## src/rtl/s64x7_pkg.sv

```systemverilog
// s64x7_pkg: shared widths, FSM encoding and packet entry layout for the
// S64X7 instruction fetch queue.
package s64x7_pkg;

    localparam int ADR_W = 61;   // bus address bits [63:3]
    localparam int PKT_W = 64;   // one instruction packet

    localparam logic [7:0] SEL_ALL = 8'hFF;

    // Fetch FSM: IDLE = no bus cycle, FETCH = read cycle outstanding.
    typedef enum logic {
        IDLE  = 1'b0,
        FETCH = 1'b1
    } fetch_state_e;

    // One buffered packet: address in the upper bits, data in the lower bits.
    typedef struct packed {
        logic [ADR_W-1:0] adr;
        logic [PKT_W-1:0] data;
    } pkt_entry_t;

endpackage

```

## src/rtl/s64x7_pkt_fifo.sv

```systemverilog
// s64x7_pkt_fifo: DEPTH-entry synchronous packet FIFO with a synchronous
// clear and an occupancy count. The head entry is read straight out of the
// storage registers, so it is stable while valid and not popped.
module s64x7_pkt_fifo
    import s64x7_pkg::*;
#(
    parameter int DEPTH = 2,
    parameter int PTR_W = 1
) (
    input  logic             clk_i,
    input  logic             reset_i,
    input  logic             clear_i,
    input  logic             push_i,
    input  logic             pop_i,
    input  pkt_entry_t       wdata_i,
    output pkt_entry_t       rdata_o,
    output logic             valid_o,
    output logic [PTR_W:0]   count_o
);

    localparam logic [PTR_W-1:0] LAST = PTR_W'(DEPTH - 1);

    pkt_entry_t       mem_q [DEPTH];
    logic [PTR_W-1:0] wr_ptr_q, wr_ptr_d;
    logic [PTR_W-1:0] rd_ptr_q, rd_ptr_d;
    logic [PTR_W:0]   count_q,  count_d;

    // Next pointers and count; clear beats push and pop.
    always_comb begin
        wr_ptr_d = wr_ptr_q;
        rd_ptr_d = rd_ptr_q;
        count_d  = count_q;
        if (clear_i) begin
            wr_ptr_d = '0;
            rd_ptr_d = '0;
            count_d  = '0;
        end else begin
            if (push_i) begin
                wr_ptr_d = (wr_ptr_q == LAST) ? '0 : wr_ptr_q + 1'b1;
            end
            if (pop_i) begin
                rd_ptr_d = (rd_ptr_q == LAST) ? '0 : rd_ptr_q + 1'b1;
            end
            case ({push_i, pop_i})
                2'b10:   count_d = count_q + 1'b1;
                2'b01:   count_d = count_q - 1'b1;
                default: count_d = count_q;
            endcase
        end
    end

    // Pointer and count registers.
    always_ff @(posedge clk_i) begin
        if (reset_i) begin
            wr_ptr_q <= '0;
            rd_ptr_q <= '0;
            count_q  <= '0;
        end else begin
            wr_ptr_q <= wr_ptr_d;
            rd_ptr_q <= rd_ptr_d;
            count_q  <= count_d;
        end
    end

    // Packet storage; contents need no reset because count gates validity.
    always_ff @(posedge clk_i) begin
        if (push_i && !clear_i) begin
            mem_q[wr_ptr_q] <= wdata_i;
        end
    end

    assign rdata_o = mem_q[rd_ptr_q];
    assign valid_o = (count_q != '0);
    assign count_o = count_q;

endmodule

```

## src/rtl/s64x7_fetch_queue.sv

```systemverilog
// s64x7_fetch_queue: instruction-side bus master and packet prefetcher for
// the S64X7 core. Issues 64-bit read cycles (vpa_o=1), buffers up to DEPTH
// packets and presents them to the sequencer over valid/ready.
//
// Handshake: a packet transfers on a rising edge where pkt_valid_o and
// pkt_ready_i are both 1; pkt_o/pkt_adr_o hold steady until that edge.
//
// Optional feature macro: S64X7_FETCH_ERR_EN adds err_i/fault_o (bus error
// ends the cycle without a push and halts fetch until flush or reset).
module s64x7_fetch_queue
    import s64x7_pkg::*;
#(
    parameter int          DEPTH        = 2,
    parameter logic [63:0] RESET_VECTOR = 64'hE000_0000_0000_0000
) (
    input  logic              clk_i,
    input  logic              reset_i,
    output logic [ADR_W-1:0]  adr_o,
    output logic              cyc_o,
    output logic              stb_o,
    output logic [7:0]        sel_o,
    output logic              we_o,
    output logic              vpa_o,
    input  logic              ack_i,
    input  logic [PKT_W-1:0]  dat_i,
    input  logic              hold_i,
    input  logic              flush_i,
    input  logic [ADR_W-1:0]  target_i,
`ifdef S64X7_FETCH_ERR_EN
    input  logic              err_i,
    output logic              fault_o,
`endif
    output logic              pkt_valid_o,
    output logic [PKT_W-1:0]  pkt_o,
    output logic [ADR_W-1:0]  pkt_adr_o,
    input  logic              pkt_ready_i
);

    // FIFO pointer width, derived from DEPTH (at least one bit).
    localparam int             PTR_W   = (DEPTH > 1) ? $clog2(DEPTH) : 1;
    localparam logic [PTR_W:0] DEPTH_C = (PTR_W + 1)'(DEPTH);

    fetch_state_e     state_q, state_d;
    logic [ADR_W-1:0] pc_q, pc_d;
    logic             fault_q, fault_d;
    logic             err_w;

    logic             push;
    logic             pop;
    logic             clear;
    logic             fifo_valid;
    logic [PTR_W:0]   count;
    logic [PTR_W:0]   cnt_after_push;
    pkt_entry_t       wentry;
    pkt_entry_t       head;

`ifdef S64X7_FETCH_ERR_EN
    assign err_w   = err_i;
    assign fault_o = fault_q;
`else
    assign err_w   = 1'b0;
`endif

    // Occupancy after an ack-driven push in this cycle, net of any pop.
    assign cnt_after_push = count + (PTR_W + 1)'(1) - (PTR_W + 1)'(pop);

    // Fetch FSM, PC update and FIFO control. Flush overrides everything
    // except reset; the issue rule keeps the FIFO from overflowing.
    always_comb begin
        state_d = state_q;
        pc_d    = pc_q;
        fault_d = fault_q;
        push    = 1'b0;
        clear   = 1'b0;
        pop     = fifo_valid & pkt_ready_i;
        if (flush_i) begin
            clear   = 1'b1;
            pop     = 1'b0;
            state_d = IDLE;
            pc_d    = target_i;
            fault_d = 1'b0;
        end else begin
            case (state_q)
                IDLE: begin
                    if (!hold_i && !fault_q && (count < DEPTH_C)) begin
                        state_d = FETCH;
                    end
                end
                FETCH: begin
                    if (err_w) begin
                        // Bus error: end the cycle, keep PC at the fault.
                        state_d = IDLE;
                        fault_d = 1'b1;
                    end else if (ack_i) begin
                        push = 1'b1;
                        pc_d = pc_q + 1'b1;
                        if (!hold_i && (cnt_after_push < DEPTH_C)) begin
                            state_d = FETCH;
                        end else begin
                            state_d = IDLE;
                        end
                    end
                end
                default: state_d = IDLE;
            endcase
        end
    end

    // FSM, PC and fault registers; reset starts a fetch at RESET_VECTOR.
    always_ff @(posedge clk_i) begin
        if (reset_i) begin
            state_q <= FETCH;
            pc_q    <= RESET_VECTOR[63:3];
            fault_q <= 1'b0;
        end else begin
            state_q <= state_d;
            pc_q    <= pc_d;
            fault_q <= fault_d;
        end
    end

    assign wentry = '{adr: pc_q, data: dat_i};

    s64x7_pkt_fifo #(
        .DEPTH (DEPTH),
        .PTR_W (PTR_W)
    ) u_fifo (
        .clk_i   (clk_i),
        .reset_i (reset_i),
        .clear_i (clear),
        .push_i  (push),
        .pop_i   (pop),
        .wdata_i (wentry),
        .rdata_o (head),
        .valid_o (fifo_valid),
        .count_o (count)
    );

    // Bus side: the PC register doubles as the address of the open cycle.
    assign cyc_o = (state_q == FETCH);
    assign stb_o = cyc_o;
    assign vpa_o = cyc_o;
    assign adr_o = pc_q;
    assign sel_o = SEL_ALL;
    assign we_o  = 1'b0;

    // Sequencer side.
    assign pkt_valid_o = fifo_valid;
    assign pkt_o       = head.data;
    assign pkt_adr_o   = head.adr;

endmodule
```

## config.mk

```make
export PLATFORM = asap7
export DESIGN_NAME = s64x7_fetch_queue
export DESIGN_NICKNAME = d
export VERILOG_FILES = /design/src/rtl/s64x7_pkg.sv /design/src/rtl/s64x7_pkt_fifo.sv /design/src/rtl/s64x7_fetch_queue.sv
export SDC_FILE = /design/constraint.sdc
export NUM_CORES = 1
export LEC_CHECK = 0
export BUFFER_PORTS_ARGS = -buffer_cell BUFx3_ASAP7_75t_R
export CELL_PAD_IN_SITES_DETAIL_PLACEMENT = 0
export CELL_PAD_IN_SITES_GLOBAL_PLACEMENT = 1
export CORE_ASPECT_RATIO = 0.75
export CORE_MARGIN = 1.5
export CORE_UTILIZATION = 44
export CORNER = BC
export DETAILED_ROUTE_END_ITERATION = 16
export MAX_ROUTING_LAYER = M5
export PLACE_DENSITY = 0.82
export SLEW_MARGIN = 30
export SYNTH_ARGS = -nofsm -noshare
export SYNTH_HDL_FRONTEND = slang
export SYNTH_SLANG_ARGS = --single-unit
```

## constraint.sdc

```tcl
# times in ps, capacitances in fF
create_clock -name clk_i -period 270 [get_ports clk_i]
set_input_delay 40.5 -clock clk_i [delete_from_list [all_inputs] [get_ports clk_i]]
set_output_delay 40.5 -clock clk_i [all_outputs]
set_load 0.5 [all_outputs]
```

### Yosys cells after proc, flatten, opt, wreduce, memory -nomap -nowiden

Memories as Yosys holds them, arrays and structs flattened. A register that Yosys moved wholly into a read port is not among the register bits.
Index checks and enable logic that the tools add are counted.

* RAM bits: 250
* logic and storage cells: 49
* output and inout port bits: 199
* memories: 1
* bits in registers: 66
* input port bits: 131

Memory list
* u_fifo.mem_q: depth 2, width 125, read ports 1, clocked after Yosys merged registers in 1, write ports 1, line s64x7_pkt_fifo.sv:23 `pkt_entry_t mem_q [DEPTH];`

* reduce and logical (&&, ||, !) cells: 11
* equality and inequality tests: 2
* bitwise operators: 2
* multiplexer cells: 20
* $lt $le $gt $ge: 2
* add/sub/neg operators: 6

Operator list (number)
* $mux W61: 3
* $add A61 B1 Y61 const B: 1
* $mux W1: 15
* $reduce_bool A2 Y1: 4
* $lt A2 B2 Y1 const B: 2
* $pmux W2 S2: 1
* $logic_and A1 B1 Y1: 3
* $add A1 B1 Y1 const B: 2
* $add A2 B1 Y2 const B: 1
* $eq A2 B1 Y1 const B: 1
* $eq A2 B2 Y1 const B: 1
* $logic_not A1 Y1: 2
* $pmux W1 S2: 1
* $reduce_and A2 Y1: 1
* $reduce_or A2 Y1: 1
* $sub A2 B1 Y2: 1
* $sub A2 B1 Y2 const B: 1
* $and A1 B1 Y1: 1
* $not A1 Y1: 1

### Depth between registers and ports, before layout

* depth in word-level cells: 10
* gate-level depth with buffers: 8
* gate-level depth less buffers: 5

### Hierarchy

From an unflattened synthesis, not the netlist that was laid out.

* cell total of the unflattened synthesis: 1745
* area, all modules: 216.119 sq um

Modules (own cells, without submodules)
* s64x7_pkt_fifo: seq. area each 74.358 sq um, area each 157.595 sq um, cells each 1237, times used 1
* s64x7_fetch_queue: seq. area each 18.079 sq um, area each 58.524 sq um, cells each 508, times used 1

### Worst setup path after synthesis

No wires, ideal clock.

* path type: register to register
* start: register pc_q[4], in the netlist adr_o[4]
* end: register pc_q[59], in the netlist adr_o[59]
* library setup time: 14.4 ps
* cell stages (with the launch flop): 8
* required time: 255.6 ps
* setup slack: 35.1 ps
* buffers on the path: 2
* clock period less this slack: 234.9 ps
* arrival: 220.4 ps
* cells stage by stage: DFFHQNx1 -> OR5x1 -> OR4x1 -> BUFx6f -> OR3x1 -> BUFx6f -> OR5x1 -> AOI22x1

* longest elaborated chain between the ends: 4

Ends and longest elaborated chain
* start, declared: line s64x7_fetch_queue.sv:44 `logic [ADR_W-1:0] pc_q, pc_d;`
* start signal, assigned: line s64x7_fetch_queue.sv:113 `pc_q <= RESET_VECTOR[63:3];`
* start signal, assigned: line s64x7_fetch_queue.sv:117 `pc_q <= pc_d;`
* $add A61 B1 Y61: line s64x7_fetch_queue.sv:96 `pc_d = pc_q + 1'b1;`
* $mux W61: line s64x7_fetch_queue.sv:94 `end else if (ack_i) begin`
* $mux W61: line s64x7_fetch_queue.sv:83 `case (state_q)`
* $mux W61: line s64x7_fetch_queue.sv:76 `if (flush_i) begin`

No other way between the ends. The select of a mux whose other input is x is not followed.
A chain may end at the register's enable or synchronous reset.

==> metrics.md <==
| Metric | Value |
|---|---|
| Status | complete, no violations |
| CP top delay family | buffers and inverters |
| Die width | 29.14 um |
| Remaining DRCs | 0 |
| Syn Inst Count | 1,830 |
| Die area | 658.7 sq um |
| Die height | 22.61 um |
| Pwr Total | 5455 uW |
| Number of DRC markers in iteration 0 | 329 |
| Cts bufs inserted | 17 |
| Final number of hold-violating endpoints | 0 |
| # rows | 72 |
| Peak supply drop | 7.436 mV |
| CTS clk-pin slew, worst paths | 15 ps |
| First-pass GRT wire length | 9047 um |
| Synthesized flop and latch total | 317 |
| Number of global-route vias before repair | 16,268 |
| Synth warn | 1 |
| Crit path launch type | register |
| Fraction of registers with async set/reset | 0% |
| Slew @ Worst Pin | 119.2 ps |
| DR WL/cell | 2.418 um |
| Worst path cell trace | BUFx6f -> BUFx3 -> NAND2x1 -> OA21x2 -> BUFx3 |
| Final worst path period share | 96.93% |
| Pwr per Cell Area | 19,840 nW/um^2 |
| R2R setup slack | 15 ps |
| Commonest non-fill, non-tap cells in the layout | 358 x BUFx3, 315 x DFFHQNx1, 267 x OA21x2, 200 x NAND2x1, 195 x INVx1 |
| Main flop type after synthesis | DFFHQNx1 |
| Synth-to-Final Area Change | 21.91% |
| Tmin final | 261.7 ps |
| CP max-delay cell | DFFHQNx3 |
| Slew Viols, Final | 0 |
| Via count | 17,947 |
| Drt total wl | 5955 um |
| Starting Density | 44.47% |
| Most frequent CP cell | BUFx3 |
| M4 wire length | 695 um |
| ANT nets after route | 0 |
| Max Cap Viol | 0 |
| Crit-path max FO | 19 |
| Critical Path RT | 230 ps |
| IO buf count | 320 |
| Clock skew | 8.786 ps |
| Yosys top cell area share | 40.99% |
| Clock Path Buffers | 3 |
| Worst-Skew Late Latency | 68 ps |
| HP Class | input pin to register |
| Vias/cell | 7.287 |
| Final setup violation count | 0 |
| Commonest non-fill, non-tap cell in the layout | BUFx3 |
| Share of post-route cells with drive strength above 1 | 44.35% |
| Clk Tree Root Cell | BUFx8 |
| Register area share after synthesis | 40.99% |
| CP Buf/Inv Count | 3 |
| Setup CP Type | register to output port |
| Synth area leaders | DFFHQNx1 41%, OA21x2 12%, NAND2x1 7.8% |
| Slew headroom | 62.75% |
| Htree depth | 1 |
| Dpl cell area | 254.8 sq um |
| Syn Std Cell Area | 225.5 sq um |
| Core ar. | 507.0 sq um |
| Critical Path End Type | output port |
| Max stage delay on crit path | 52 ps |
| CTS Sinks | 317 |
| CTS tree | built |
| Fmax | 3821 MHz |
| Placer Congestion | 0.6480 |
| Critical path arrival | 221 ps |
| M2 Routed Length | 2454 um |
| RSZ-0062 raised after global routing | false |
| Ant diodes | 0 |
| Largest net degree at the start of global routing | 65 |
| Num ports | 330 |
| Sum of negative setup slack | 0 ps |
| Gr ovfl total | 0 |
| Final #Nets | 2,404 |
| Drt first pass iters | 4 |
| Yosys cell types | 36 |
| Post-Synthesis Mean Instance Area | 0.1232 sq um |
| Synth area leader | DFFHQNx1 |
| Dpl hpwl | 4365 um |
| Design Area, Final | 274.9 sq um |
| M3 routed WL | 2564 um |
| Overall Global Routing Usage | 13.68% |
| Lkg Pwr | 0.1740 uW |
synthesized netlist by cell type (7+ instances only):
cell,instances
OR4x1,41
AND3x1,50
OA21x2,267
OAI21x1,23
OA211x2,11
NOR3x1,8
BUFx2,137
NOR2x1,83
OR3x1,104
DFFHQNx1,317
INVx1,195
XNOR2x2,18
AOI21x1,12
AO32x1,19
AND2x2,87
OR2x2,21
AO31x2,7
AO21x1,180
NAND2x1,202
OR5x1,15
power breakdown:
group	switching, uW	total (uW)	internal (uW)
Combinational	613	1590	977
Clock	620	1260	639
Sequential	219	2610	2390
registers in the layout, indices dropped and copies added, names as in the netlist, named ones only:
name / cells
u_fifo.wr_ptr_q: 1
cyc_o: 1
u_fifo.mem_q: 250
u_fifo.count_o: 2
u_fifo.rd_ptr_q: 1
adr_o: 61
path summary, 6_finish.rpt:
kind	startpoint	endpoint	cells past startpoint
hold reg to reg	u_fifo.mem_q[1][0]	u_fifo.mem_q[1][0]	2
setup reg to reg	adr_o[1]	adr_o[38]	6
hold / removal	target_i[30]	adr_o[30]	3
setup / recovery	register	pkt_o[42]	5
logic make-up after synthesis:
group                  after synthesis  share of synthesized area, %
other                                2                       0.03879
XOR/XNOR                            19                         1.351
AND/OR/NAND/NOR                    622                         25.01
flip-flops                         317                         40.99
buffers and inverters              339                         8.561
AO/OA/AOI/OAI                      531                         24.05
worst min-delay path, delay by kind of cell:
| kind | cells | cell delay [ps] |
|---|---|---|
| compound gates | 2 | 28 |
| buf+inv | 1 | 10 |
metrics by stage:
step,std cells,setup slack [ps],utilization (%),hold WS [ps]
after floorplan,1837,35.14,-,43.43
after global placement,2252,17.68,50.25,44.80
after detailed placement,2252,17.14,50.25,44.81
after CTS,2456,10.88,54.09,0.1131
after global routing,2463,0.008632,54.22,0.07949
final,2463,8.299,54.22,1.944
per-layer routing:
metal  track usage [%]  part of all wire (%)
M6                   -                     0
M2               26.11                    41
M3               19.48                    43
M5               2.230                   4.0
M4               3.606                    12
M7                   -                     0
final cells by class:
| cell class | instances | area [sq um] |
|---|---|---|
| Clock buffer | 24 | 6.138 |
| Clock inverter | 4 | 0.3208 |
| Fill cell | 2616 | 232.1 |
| Inverter | 195 | 8.529 |
| Multi-Input combinational cell | 1172 | 113.9 |
| Sequential cell | 317 | 92.48 |
| Tap cell | 181 | 5.278 |
| Tie cell | 9 | 0.3937 |
| Timing Repair Buffer | 561 | 47.85 |
what timing repair did:
action                                 in CTS  in global routing
hold buffers                              173                  7
resized for setup                           0                  2
setup buffers                               3                  0
endpoints found under the hold margin     169                  7
setup endpoints to repair                 113                  7
Note: power is estimated with default switching activity, not from simulation.
